==> config.mk <==
export PLATFORM = ihp-sg13g2
export DESIGN_NAME = mem_port_arbiter
export DESIGN_NICKNAME = d
export VERILOG_FILES = /design/src/rtl/mem_port_arbiter.sv
export SDC_FILE = /design/constraint.sdc
export NUM_CORES = 1
export LEC_CHECK = 0
export BUFFER_PORTS_ARGS = -buffer_cell sg13g2_buf_2
export CAP_MARGIN = 25
export CORE_ASPECT_RATIO = 0.6
export CORE_MARGIN = 17
export CORE_UTILIZATION = 30
export CTS_CLUSTER_SIZE = 7
export DETAILED_ROUTE_END_ITERATION = 10
export PLACE_DENSITY = 0.52
export REMOVE_ABC_BUFFERS = 1
export SETUP_SLACK_MARGIN = 0.02
export SLEW_MARGIN = 20
export SYNTH_ARGS = -nofsm -noshare
export SYNTH_HDL_FRONTEND = slang
export SYNTH_SLANG_ARGS = --single-unit
==> constraint.sdc <==
create_clock -name clock -period 1.7 [get_ports clock]
set_input_delay 0.34 -clock clock [delete_from_list [all_inputs] [get_ports clock]]
set_output_delay 0.34 -clock clock [all_outputs]
set_load 0.01 [all_outputs]
==> src/rtl/mem_port_arbiter.sv <==
// Shares one single-port memory between instruction fetch and data access.
// Round-robin on ties; each access holds the memory for 1+WAIT_STATES cycles.
module mem_port_arbiter #(
    parameter int WAIT_STATES = 0
) (
    input  logic        clock,
    input  logic        reset,
    input  logic        if_req,
    input  logic [31:0] if_addr,
    output logic        if_ack,
    output logic [31:0] if_rdata,
    input  logic        dm_req,
    input  logic        dm_wen,
    input  logic [31:0] dm_addr,
    input  logic [31:0] dm_wdata,
    output logic        dm_ack,
    output logic [31:0] dm_rdata,
    output logic        mem_ren,
    output logic        mem_wen,
    output logic [31:0] mem_addr,
    output logic [31:0] mem_din,
    input  logic [31:0] mem_dout
);
    typedef enum logic [1:0] {IDLE, SERVE_IF, SERVE_DM} state_t;

    localparam logic [3:0] WS = 4'(WAIT_STATES);

    state_t      state_q, state_d;
    logic [3:0]  wait_cnt;
    logic        last_dm;
    logic [31:0] addr_q, wdata_q;
    logic        wen_q;
    logic        done, decide, if_elig, dm_elig, grant;

    always_comb begin
        done    = (state_q != IDLE) && (wait_cnt == WS);
        decide  = (state_q == IDLE) || done;
        // The completing requester sits out one decision so its ack is seen first.
        if_elig = if_req && !(done && state_q == SERVE_IF);
        dm_elig = dm_req && !(done && state_q == SERVE_DM);
        state_d = state_q;
        if (decide) begin
            if (if_elig && dm_elig) state_d = last_dm ? SERVE_IF : SERVE_DM;
            else if (dm_elig)       state_d = SERVE_DM;
            else if (if_elig)       state_d = SERVE_IF;
            else                    state_d = IDLE;
        end
        grant = decide && (state_d != IDLE);
    end

    always_ff @(posedge clock or negedge reset) begin
        if (!reset) begin
            state_q  <= IDLE;
            wait_cnt <= '0;
            last_dm  <= 1'b0;
            addr_q   <= '0;
            wdata_q  <= '0;
            wen_q    <= 1'b0;
            mem_ren  <= 1'b0;
            mem_wen  <= 1'b0;
            if_ack   <= 1'b0;
            dm_ack   <= 1'b0;
            if_rdata <= '0;
            dm_rdata <= '0;
        end else begin
            state_q <= state_d;
            if_ack  <= done && (state_q == SERVE_IF);
            dm_ack  <= done && (state_q == SERVE_DM);
            if (done && state_q == SERVE_IF)           if_rdata <= mem_dout;
            if (done && state_q == SERVE_DM && !wen_q) dm_rdata <= mem_dout;

            // Memory strobes are flops so they cannot glitch on request changes.
            if (grant) begin
                wait_cnt <= '0;
                last_dm  <= (state_d == SERVE_DM);
                if (state_d == SERVE_DM) begin
                    addr_q  <= dm_addr;
                    wen_q   <= dm_wen;
                    wdata_q <= dm_wen ? dm_wdata : 32'h0;
                    mem_ren <= !dm_wen;
                    mem_wen <= dm_wen;
                end else begin
                    addr_q  <= if_addr;
                    wen_q   <= 1'b0;
                    wdata_q <= '0;
                    mem_ren <= 1'b1;
                    mem_wen <= 1'b0;
                end
            end else if (decide) begin
                addr_q  <= '0;
                wen_q   <= 1'b0;
                wdata_q <= '0;
                mem_ren <= 1'b0;
                mem_wen <= 1'b0;
            end else begin
                wait_cnt <= wait_cnt + 4'd1;
            end
        end
    end

    assign mem_addr = addr_q;
    assign mem_din  = wdata_q;
endmodule

-- After elaboration in Yosys (flattened, before gate mapping)
Cells that the tools add are included.
- add/sub/neg operators: 1
- equal/unequal tests: 4
- multiplexer cells: 18
- reductions and logical operators: 18
- operator list (kind ; number):
    $mux 32 ; 6
    $logic_and 1x1->1 ; 8
    $mux 2 ; 4
    $mux 4 ; 2
    $mux 1 ; 6
    $reduce_bool 2->1 ; 3
    $add 4x1->4 const B ; 1
    $eq 2x2->1 const B ; 2
    $logic_not 1->1 ; 4
    $logic_not 4->1 ; 1
    $eq 2x1->1 const B ; 1
    $logic_not 2->1 ; 1
    $ne 2x1->1 const B ; 1
    $logic_or 1x1->1 ; 1
- bits in registers: 139
- output and inout port bits: 132

-- Longest topological paths before layout
Gate-level depths: netlist of run 1.
- depth after elaboration: 12
- mapped depth: 8
- gate-level depth less buffers: 5

-- Least setup slack after synthesis of run 1
OpenSTA, ideal clock, no wires.
- kind: input -> register
- start: input port if_req
- end: register addr_q[10], in the netlist mem_addr[10]
- arrival: 1215 ps
- data required time: 1581 ps
- slack: 366 ps
- stages on the path: 8
- path buffers: 3
- cells stage by stage: buf_1 nand3_1 nand4_1 nand3_1 buf_8 buf_16 mux2_1 a21o_1
- cells in the longest elaborated chain, start to end: 8
- ends and longest elaborated chain (item ; RTL line ; source):
    start: declaration ; 8 ; input logic if_req,
    $logic_and 1x1->1 (*) ; 39 ; if_elig = if_req && !(done && state_q == SERVE_IF);
    $mux 1 ; 45 ; else if (if_elig) state_d = SERVE_IF;
    $mux 2 ; 44 ; else if (dm_elig) state_d = SERVE_DM;
    $mux 2 (*) ; 43 ; if (if_elig && dm_elig) state_d = last_dm ? SERVE_IF : SERVE_DM;
    $mux 2 (*) ; 42 ; if (decide) begin
    $eq 2x2->1 or $reduce_bool 2->1 (tied branches) ; 76, 48 ;
    $mux 32 or $logic_and 1x1->1 (tied branches) ; 76, 48 ;
    $mux 32 or $reduce_bool 2->1 (tied branches) ; -- ;
    end signal: assignment ; 77 ; addr_q <= dm_addr;
    end signal: assignment ; 83 ; addr_q <= if_addr;
    end: declaration ; 31 ; logic [31:0] addr_q, wdata_q;
Every way passes the cells marked *; elsewhere a longest branch is shown, timed or not.
A chain may end at the register's enable or synchronous reset.

-- Worst setup path in the final report of run 1
- start: register state_q[1]
- end: register dm_rdata[9]
- cells in the longest elaborated chain, start to end: 4
- ends and longest elaborated chain (item ; RTL line ; source):
    start: declaration ; 28 ; state_t state_q, state_d;
    start signal: assignment ; 66 ; state_q <= state_d;
    $reduce_bool 2->1 ; 36 ; done = (state_q != IDLE) && (wait_cnt == WS);
    $logic_and 1x1->1 ; 36 ;
    $logic_and 1x1->1 (*) (2 in a row) ; 70 ; if (done && state_q == SERVE_DM && !wen_q) dm_rdata <= mem_dout;
    end signal: assignment ; 70 ;
    end: declaration ; 17 ; output logic [31:0] dm_rdata,
Marks and branches as above.

==> results of run 1 <==
layer usage:
metal	track usage, %	vias up	wire [um]
Metal1	-	2381	-
Metal2	16.28	2105	14300
Metal3	11.35	31	11690
Metal4	0	0	99
Metal5	0	-	0
final timing paths:
kind                                          from                 endpoint
max                           state_q[1]$_DFF_PN0_  dm_rdata[9]$_DFFE_PN0P_
max reg2reg                   state_q[1]$_DFF_PN0_  dm_rdata[9]$_DFFE_PN0P_
max in group asynchronous                    reset  dm_rdata[9]$_DFFE_PN0P_
min                                   dm_wdata[26]  mem_din[26]$_DFFE_PN0P_
min in group asynchronous                    reset  dm_rdata[0]$_DFFE_PN0P_
min reg2reg                mem_din[26]$_DFFE_PN0P_  mem_din[26]$_DFFE_PN0P_
cells in the mapped netlist (all sizes together):
master	number
dfrbpq	139
mux2	96
inv	36
a21o	35
a22oi	34
and2	34
buf	30
o21ai	9
nand2	7
nand3	6
nor2	4
nand2b	2
nand4	2
nor2b	2
xor2	2
a21oi	1
and3	1
nor3	1
nor4	1
or2	1
or3	1
or4	1
worst max-delay path, stage by stage, from the launching register on:
cell,delay (ps)
dfrbpq_1,190
buf_1,160
nor2b_1,180
and2_1,140
nor2b_1,140
buf_8,120
buf_1,190
mux2_1,200
registers in the layout, summed over array words and instances (netlist names):
| signal | flops |
|---|---|
| dm_rdata | 32 |
| state_q | 2 |
| mem_ren | 1 |
| wait_cnt | 4 |
| if_rdata | 32 |
| mem_wen | 1 |
| dm_ack | 1 |
| mem_din | 32 |
| if_ack | 1 |
| last_dm | 1 |
| mem_addr | 32 |
through the flow:
| stage | setup TNS, ps | hold WS, ps | instance area (um^2) |
|---|---|---|---|
| 6_report | 0 | 152.6 | 14850 |
| 3_5_place_dp | 0 | 309.8 | 13290 |
| 3_3_place_gp | 0 | 305.1 | 13290 |
| 4_1_cts | 0 | 122.2 | 14850 |
| 5_1_grt | 0 | 132.0 | 14850 |
| 2_1_floorplan | -36070 | 317.1 | 10270 |
power by group:
group	internal (W)	switching (W)	total (W)
logic	0.00168	0.00129	0.00297
registers	0.00605	0.000416	0.00646
clock network	0.00280	0.00118	0.00399
total	0.0105	0.00288	0.0134
cell families (layout without fill, tap and decap cells):
| group | Yosys count | count (layout) | share of synthesized area, % |
|---|---|---|---|
| compound gates | 79 | 79 | 8.513 |
| xor+xnor | 2 | 2 | 0.2717 |
| buf+inv | 66 | 430 | 5.740 |
| flops | 139 | 139 | 63.74 |
| mux | 96 | 96 | 16.30 |
| simple gates | 63 | 63 | 5.435 |
area by class of cell:
class / instances / area [um^2] / area share, %
flip-flops and latches: 139 / 6809 / 45.85
multi-input cells: 240 / 3262 / 21.97
repair buffers: 334 / 3019 / 20.33
clock buffers: 49 / 1504 / 10.13
inverters: 36 / 196.0 / 1.319
clock inverters: 11 / 59.88 / 0.4032
==> results_dict.tcl, run 1 <==
set metrics [dict create \
    post-route-drc-count 0 \
    rsz0062_at_grt "no" \
    final.fill_count 2135 \
    antenna_violations_before_repair 0 \
    outcome "finished with violations" \
    timing.critical_path.fanout_max 8 \
    max-vdd-ir-drop_uv 7303 \
    power.static_leakage_nw 1366 \
    chipWidth_um 277.6 \
    final_core_utilization_pct 42.48 \
    clock_tree.buffer_depth 3 \
    reg2reg_setup_slack_ps 260 \
    post_synth.cell_area_avg_um2 24.01 \
    clock-root-buffer "buf_8" \
    grt_util_all_layers_pct 6.793 \
    hpwl_um 20880 \
    layout_cells_excl_fill 809 \
    syn2layout_area_growth_pct 38.99 \
    endpoint_kind "flop" \
    post_drt_via_cell_ratio 5.583 \
    final_clock_period_utilization_by_the_worst_path_pct 84.56 \
    post_synth_num_cell_types 26 \
    worst-endpoint-arrival_ps 1680 \
    drt-wirelength-per-cell_um 32.25 \
    postRouteAntennaNets 0 \
    holdBufCountCts 0 \
    antenna-diode-count 0 \
    design_power_total_w 0.01342 \
    gp_routability_congestion 0.5784 \
    worst_hold_path_type "primary input to flop" \
    class_of_the_most_critical_setup_path "flop to flop" \
    first_iter_violations 122 \
    dr.pass1.iters 4 \
    placement.setup.worst_slack_ps 217.9 \
    most_common_cell_after_layout_fill_and_taps_aside "buf_2" \
    grt_start_max_net_pins 17 \
    synth.yosys.seq_area_share_pct 63.74 \
    globalRoute.totalOverflow 0 \
    crit_required_ps 1940 \
    power_density_nw_per_um2 903.7 \
    initial_utilization_pct 30.57 \
    ys_warn_count 1 \
    worst_skew_pair.late_latency_ps 360 \
    post-cts-setup-buffer-count 0 \
    setup.worst_path.start_class "flop" \
    post_synthesis_cell_area_um2 10690 \
    number_of_ports_placed_on_the_die_boundary 265 \
    finalMaxSlewViolations 0 \
    tapcell.inserted 0 \
    worst_r2r_path_depth 7 \
    first_global_vias 5235 \
    cts.reportedPaths.clkPinSlew_ps 30 \
    post_cts_resized 0 \
    worst_hold_path.num_cells 3 \
    synth.top_cells.by_area "dfrbpq_1 (64%), mux2_1 (16%), a21o_1 (4.2%), a22oi_1 (3.5%), and2_1 (2.9%)" \
    min_period_ps 1437 \
    die_y_um 180.2 \
    cts.sinks 139 \
    most-common-layout-cells "buf_2 (275), dfrbpq_1 (139), mux2_1 (96)" \
    coreArea_um2 34960 \
    routed-via-count 4517 \
    clock.fmax_mhz 695.7 \
    flip_flop_and_latch_count_after_synthesis 139 \
    syn_inst 445 \
    fanout_violations 1 \
    final-setup-viol-count 0 \
    total_count_of_hold_check_failures_in_the_final_report 0 \
    tritoncts.num_buffers 49 \
    finalWorstSetupSlack_ps 262.5 \
    placed_cells_incl_taps 749 \
    grt_first_pass_wirelength_um 39230 \
    port_buffers 264 \
    drive_gt1_share_pct 41.16 \
    h-tree-depth 5 \
    slew_headroom_pct 89.12 \
    timing.clock.skew_ps 4.830 \
    tightestPinTransition_ps 272.9 \
    drt-total-wl_um 26090 \
    library_cell_occupying_the_most_area_in_the_post_synthesis_netlist "dfrbpq_1" \
    area_share_of_the_leading_cell_type_in_the_synthesized_netlist_pct 63.74 \
    num-nets-final 933 \
    core.rowCount 38 \
    floorplan.die_area_um2 50030 \
    drv_cap 0 \
    violations "max-fanout violations" \
    cts_tree "done" \
]
Power figures use the tool's default switching activity.
==> run 2: changes to the inputs <==
==> constraint.sdc (replaced) <==
create_clock -name clock -period 1.5 [get_ports clock]
set_input_delay 0.3 -clock clock [delete_from_list [all_inputs] [get_ports clock]]
set_output_delay 0.3 -clock clock [all_outputs]
set_load 0.01 [all_outputs]
==> results_dict.tcl, run 2 (same netlist as run 1, synthesis figures left out) <==
set metrics [dict create \
    outcome "finished with violations" \
    violations "max-fanout violations" \
    critPathTopFamily "simple AND/OR/NAND/NOR gates" \
    final-setup-viol-count 0 \
    min_period_ps 1370 \
    final_clock_period_utilization_by_the_worst_path_pct 91.32 \
    most-common-layout-cells "buf_2 (288), dfrbpq_1 (139), mux2_1 (96)" \
    tapcell.inserted 0 \
    power.sequential.fraction_pct 48.1 \
    most_common_cell_after_layout_fill_and_taps_aside "buf_2" \
    power_frac_clock_pct 29.7 \
    post-cts-setup-buffer-count 0 \
    fanout_violations 1 \
    timing.clock.skew_ps 5.723 \
    postPlaceCellArea_um2 13350 \
    drive_gt1_share_pct 43.07 \
    finalMaxSlewViolations 0 \
    slowest_stage_delay_cp_ps 220 \
    h-tree-depth 5 \
    clock.fmax_mhz 730.0 \
    setup.worst_path.start_class "flop" \
    placed_cells_incl_taps 755 \
    holdBufCountCts 0 \
    layout_cells_excl_fill 815 \
    floorplan.die_area_um2 50030 \
    antenna-diode-count 0 \
    drt-total-wl_um 25930 \
    tightestPinTransition_ps 236.0 \
    power.static_leakage_nw 1360 \
    routed-via-count 4527 \
    syn2layout_area_growth_pct 39.79 \
    die_y_um 180.2 \
    endpoint_kind "flop" \
    drv_cap 0 \
    cts.reportedPaths.clkPinSlew_ps 30 \
    worst-endpoint-arrival_ps 1610 \
    net-switching-power_w 0.003248 \
    rsz0062_at_grt "no" \
    grt_start_max_net_pins 17 \
    worstPathCellList "nor4_2, buf_1, and2_1, nor2b_1, buf_8, buf_1, mux2_1" \
    gp_routability_congestion 0.5871 \
    cts_tree "done" \
    post_drt_via_cell_ratio 5.555 \
    num-nets-final 939 \
    first_iter_violations 125 \
    grt_util_all_layers_pct 6.695 \
    tritoncts.num_buffers 49 \
    worst_hold_path_type "primary input to flop" \
    share_comb_of_total_power_pct 22.1 \
    timing.critical_path.fanout_max 7 \
    chipWidth_um 277.6 \
    number_of_ports_placed_on_the_die_boundary 265 \
    class_of_the_most_critical_setup_path "flop to flop" \
    total_count_of_hold_check_failures_in_the_final_report 0 \
    initial_utilization_pct 30.57 \
    worst_skew_pair.late_latency_ps 360 \
    core.rowCount 38 \
    cp_num_buf_inv 3 \
    crit_top_cell "buf_1" \
    clock_tree.buffer_depth 3 \
    post-route-drc-count 0 \
    antenna_violations_before_repair 0 \
    post_cts_resized 0 \
    port_buffers 264 \
    drt-wirelength-per-cell_um 31.81 \
    coreArea_um2 34960 \
    cts.sinks 139 \
    postRouteAntennaNets 0 \
    slew_headroom_pct 90.59 \
    worst_path_max_delay_cell "dfrbpq_1" \
    p_int_w 0.01196 \
    design_area_um2 14940 \
    power_density_nw_per_um2 1018 \
    clock-root-buffer "buf_8" \
    hpwl_um 20750 \
    globalRoute.totalOverflow 0 \
    crit_required_ps 1740 \
    grt_first_pass_wirelength_um 38890 \
    swShare_pct 21.36 \
    dr.pass1.iters 4 \
    max-vdd-ir-drop_uv 6670 \
    first_global_vias 5201 \
]
## run 2: cell count changes in the layout (fill, tap and decap cells not counted)
cell and change:
buf_2 +13, buf_4 +7, buf_8 -2, buf_1 -12
## run 2: path summary, 6_finish.rpt
| kind | depth (start not counted) | slack (ps) | to | start |
|---|---|---|---|---|
| max | 7 | 130 | dm_rdata[13]$_DFFE_PN0P_ | wait_cnt[1]$_DFFE_PN0P_ |
| max reg2reg | 7 | 130 | dm_rdata[13]$_DFFE_PN0P_ | wait_cnt[1]$_DFFE_PN0P_ |
| min reg2reg | 1 | 310 | dm_rdata[0]$_DFFE_PN0P_ | dm_rdata[0]$_DFFE_PN0P_ |
| max in group asynchronous | 3 | 800 | mem_addr[9]$_DFFE_PN0P_ | reset |
| min | 3 | 110 | mem_din[23]$_DFFE_PN0P_ | dm_wdata[23] |
| min in group asynchronous | 2 | 310 | mem_wen$_DFFE_PN0P_ | reset |
## run 2: worst register-to-register path: stages (launching register included)
cell,delay [ps]
dfrbpq_1,220
nor4_2,180
buf_1,120
and2_1,110
nor2b_1,140
buf_8,120
buf_1,170
mux2_1,200
## run 2: routing by layer
metal / routed length (um) / track usage [%] / vias to the layer above
Metal1: - / - / 2391
Metal2: 13960 / 15.59 / 2108
Metal3: 11860 / 11.54 / 28
Metal4: 112 / 0 / 0
Metal5: 0 / 0 / -
## run 2: power groups by stage
stage	clock network [W]	registers, W	logic (W)
5_1_grt	0.00477	0.00744	0.00363
3_3_place_gp	0	0.00734	0.00338
3_5_place_dp	0	0.00736	0.00341
4_1_cts	0.00459	0.00735	0.00341
6_report	0.00452	0.00732	0.00336
2_1_floorplan	0	0.00752	0.00153
## run 2: cell type report
| class | count | area, um^2 |
|---|---|---|
| clock buffers | 49 | 1504 |
| inverters | 36 | 196.0 |
| repair buffers | 340 | 3104 |
| fillers | 2116 | 20020 |
| flip-flops and latches | 139 | 6809 |
| multi-input cells | 240 | 3262 |
| clock inverters | 11 | 59.88 |
## run 2: through the flow
stage | total power, W | setup TNS, ps | worst slack, ps | util (%) | hold WS, ps
global route | 0.01585 | 0 | 22.49 | 42.73 | 88.93
floorplan | 0.009049 | -62470 | -584.6 | - | 317.1
finish | 0.01521 | 0 | 130.2 | 42.73 | 112.5
global placement | 0.01072 | 0 | 50.22 | 38.20 | 303.6
detailed placement | 0.01078 | 0 | 10.43 | 38.20 | 308.8
CTS | 0.01535 | 0 | 45.01 | 42.68 | 76.51
==> run 3: changes to the inputs <==
--- a/config.mk
+++ b/config.mk
@@ -5,6 +5,7 @@
 export SDC_FILE = /design/constraint.sdc
 export NUM_CORES = 1
 export LEC_CHECK = 0
+export ABC_AREA = 1
 export BUFFER_PORTS_ARGS = -buffer_cell sg13g2_buf_2
 export CAP_MARGIN = 25
 export CORE_ASPECT_RATIO = 0.6
@@ -12,7 +13,7 @@
 export CORE_UTILIZATION = 30
 export CTS_CLUSTER_SIZE = 7
 export DETAILED_ROUTE_END_ITERATION = 10
-export PLACE_DENSITY = 0.52
+export PLACE_DENSITY = 0.51
 export REMOVE_ABC_BUFFERS = 1
 export SETUP_SLACK_MARGIN = 0.02
 export SLEW_MARGIN = 20
==> results_dict.tcl, run 3 <==
set metrics [dict create \
    h-tree-depth 5 \
    grt_util_all_layers_pct 6.979 \
    initial_utilization_pct 30.67 \
    post_synth.cell_area_avg_um2 16.98 \
    syn2layout_area_growth_pct 39.87 \
    core.rowCount 39 \
    worst_hold_path_type "primary input to flop" \
    endpoint_kind "flop" \
    fraction_of_synthesized_area_in_multiplexers_pct 5.778 \
    area_share_of_the_leading_cell_type_in_the_synthesized_netlist_pct 60.23 \
    finalWorstSetupSlack_ps 106.7 \
    routed-wl-metal4_um 34 \
    antenna-diode-count 0 \
    synth_common_cells "nand2_1 (204), dfrbpq_1 (139), nand3_1 (102), inv_1 (91), mux2_1 (36)" \
    globalRoutemetal4Util_pct 0 \
    worst_r2r_startpoint "wait_cnt[1]$_DFFE_PN0P_" \
    num-nets-final 1170 \
    library_cell_occupying_the_most_area_in_the_post_synthesis_netlist "dfrbpq_1" \
    yosys.cell_count.top_type "nand2_1" \
    drv_cap 0 \
    worst_hold_path.num_cells 3 \
    post_synth_num_cell_types 18 \
    groute.layer.metal3.usage_pct 13.34 \
    most_common_cell_after_layout_fill_and_taps_aside "buf_2" \
    regToRegEndpoint "mem_din[18]$_DFFE_PN0P_" \
    fanout_violations 1 \
    holdBufCountCts 0 \
    timing.hold.worst_endpoint "mem_din[30]$_DFFE_PN0P_" \
    routed-via-count 5416 \
    total_count_of_hold_check_failures_in_the_final_report 0 \
    post_drt_via_cell_ratio 5.178 \
    min_period_ps 1393 \
    final_core_utilization_pct 42.89 \
    synth.top_cells.by_area "dfrbpq_1 (60%), nand2_1 (13%), nand3_1 (8.2%), mux2_1 (5.8%), inv_1 (4.4%)" \
    synth-simple-area-share_pct 22.37 \
    antenna_violations_before_repair 0 \
    post_synth_xor_area_fraction_pct 0.1284 \
    cts_tree "done" \
    first_global_vias 6031 \
    final-setup-viol-count 0 \
    number_of_ports_placed_on_the_die_boundary 265 \
    crit_required_ps 1750 \
    post_synthesis_cell_area_um2 11310 \
    clock.fmax_mhz 717.7 \
    timing.setup.tns_ps 0 \
    most-common-layout-cells "buf_2 (279), nand2_1 (201), dfrbpq_1 (137)" \
    metal3_length_um 14500 \
    timing.clock.skew_ps 9.322 \
    worst_r2r_path_depth 13 \
    first_iter_violations 156 \
    groute.layer.metal2.usage_pct 14.63 \
    coreArea_um2 36870 \
    final_clock_period_utilization_by_the_worst_path_pct 92.88 \
    route.layer.metal2.wl_um 13840 \
    drt-wirelength-per-cell_um 27.12 \
    setup.worst_path.start_class "flop" \
    chipWidth_um 284.6 \
    synth.yosys.seq_area_share_pct 60.23 \
    drt-total-wl_um 28370 \
    max-vdd-ir-drop_uv 24750 \
    finalMaxSlewViolations 0 \
    worst_skew_pair.late_latency_ps 370 \
    violations "max-fanout violations" \
    synthFlopType "dfrbpq_1" \
    outcome "finished with violations" \
    synth_comb_area_leader "simple AND/OR/NAND/NOR gates" \
    clock-root-buffer "buf_8" \
    post-route-drc-count 0 \
    cts.reportedPaths.clkPinSlew_ps 30 \
    dr.pass1.iters 4 \
    rsz0062_at_grt "yes" \
    worst-endpoint-arrival_ps 1640 \
    power.static_leakage_nw 1423 \
    floorplan.die_area_um2 52470 \
    port_buffers 264 \
    tritoncts.num_buffers 49 \
    syn_inst 666 \
    cts.sinks 139 \
    die_y_um 184.4 \
    placement.setup.worst_slack_ps -106.4 \
    slew_headroom_pct 89.62 \
    final.fill_count 2301 \
    top_usage_layer "Metal2" \
    grt_start_max_net_pins 17 \
    timing.critical_path.fanout_max 8 \
    ys_warn_count 1 \
    hpwl_um 22920 \
    reg2reg_setup_slack_ps 110 \
    timing.hold.worst.start "dm_wdata[30]" \
    gp_routability_congestion 0.5546 \
    synth-compound-area-share_pct 3.178 \
    globalRoute.totalOverflow 0 \
    drive_gt1_share_pct 34.61 \
    power_density_nw_per_um2 864.5 \
    tapcell.inserted 0 \
    class_of_the_most_critical_setup_path "flop to flop" \
    clock_tree.buffer_depth 3 \
    grt_first_pass_wirelength_um 41850 \
    tightestPinTransition_ps 260.2 \
    flip_flop_and_latch_count_after_synthesis 139 \
    postRouteAntennaNets 0 \
]
run 3: kinds of logic after synthesis:
| family | count (synthesis) |
|---|---|
| AOI/OAI and AO/OA | 39 |
| muxes | 36 |
| DFF | 139 |
| and+or+nand+nor | 318 |
| xor gates and xnor gates | 1 |
| buffers and inverters | 133 |
run 3: layout make-up:
cell class	count	area (um^2)	area share (%)
clock buffers	49	1504	9.512
clock inverters	11	59.88	0.3787
inverters	92	502.6	3.178
multi-input cells	394	3567	22.56
flip-flops and latches	139	6813	43.09
repair buffers	361	3366	21.29
run 3: metal layers:
| layer | vias to the layer above | part of all wire, % |
|---|---|---|
| Metal1 | 2959 | - |
| Metal2 | 2448 | 49 |
| Metal3 | 9 | 51 |
| Metal4 | 0 | 0.12 |
| Metal5 | - | 0 |
run 3: how the worst max path moves through the flow:
stage / from / to / slack, ps
floorplan: wait_cnt[0]$_DFFE_PN0P_ / mem_din[0]$_DFFE_PN0P_ / -1770
global placement: wait_cnt[0]$_DFFE_PN0P_ / mem_din[29]$_DFFE_PN0P_ / 60
detailed placement: wait_cnt[0]$_DFFE_PN0P_ / mem_din[14]$_DFFE_PN0P_ / -110
CTS: wait_cnt[0]$_DFFE_PN0P_ / mem_din[20]$_DFFE_PN0P_ / 9
global route: wait_cnt[1]$_DFFE_PN0P_ / mem_din[18]$_DFFE_PN0P_ / -5
finish: wait_cnt[1]$_DFFE_PN0P_ / mem_din[18]$_DFFE_PN0P_ / 110
run 3: worst max-delay path: stages (launching register included):
cell      delay [ps]
dfrbpq_2         190
nor2_2            60
buf_2             90
nand2_2           70
nand2_2           50
nor2b_2          120
nand2_2           50
nand2_2           50
nand2_2           80
nor2b_2          120
buf_8            110
buf_2            110
nand3_1          110
nand2_1           50
run 3: power breakdown:
part	internal (W)	switching, W	total, W
Combinational	0.00120	0.00116	0.00236
Sequential	0.00641	0.000349	0.00676
Clock	0.00318	0.00136	0.00454
Total	0.0108	0.00287	0.0137
run 3: timing repair:
action	in CTS	in global routing
pin swaps	0	6
gates resized for setup	1	17
setup buffers	2	4
setup endpoints to repair	8	63
gates cloned	0	0
run 3: through the flow:
stage,total power [W],cells,hold WS (ps),instance area [um^2]
2_1_floorplan,0.007745,625,278.3,10870
3_3_place_gp,0.009188,979,278.2,14100
3_5_place_dp,0.009186,980,281.6,14110
4_1_cts,0.01378,1042,69.76,15700
5_1_grt,0.01427,1046,54.24,15810
6_report,0.01367,1046,97.99,15810
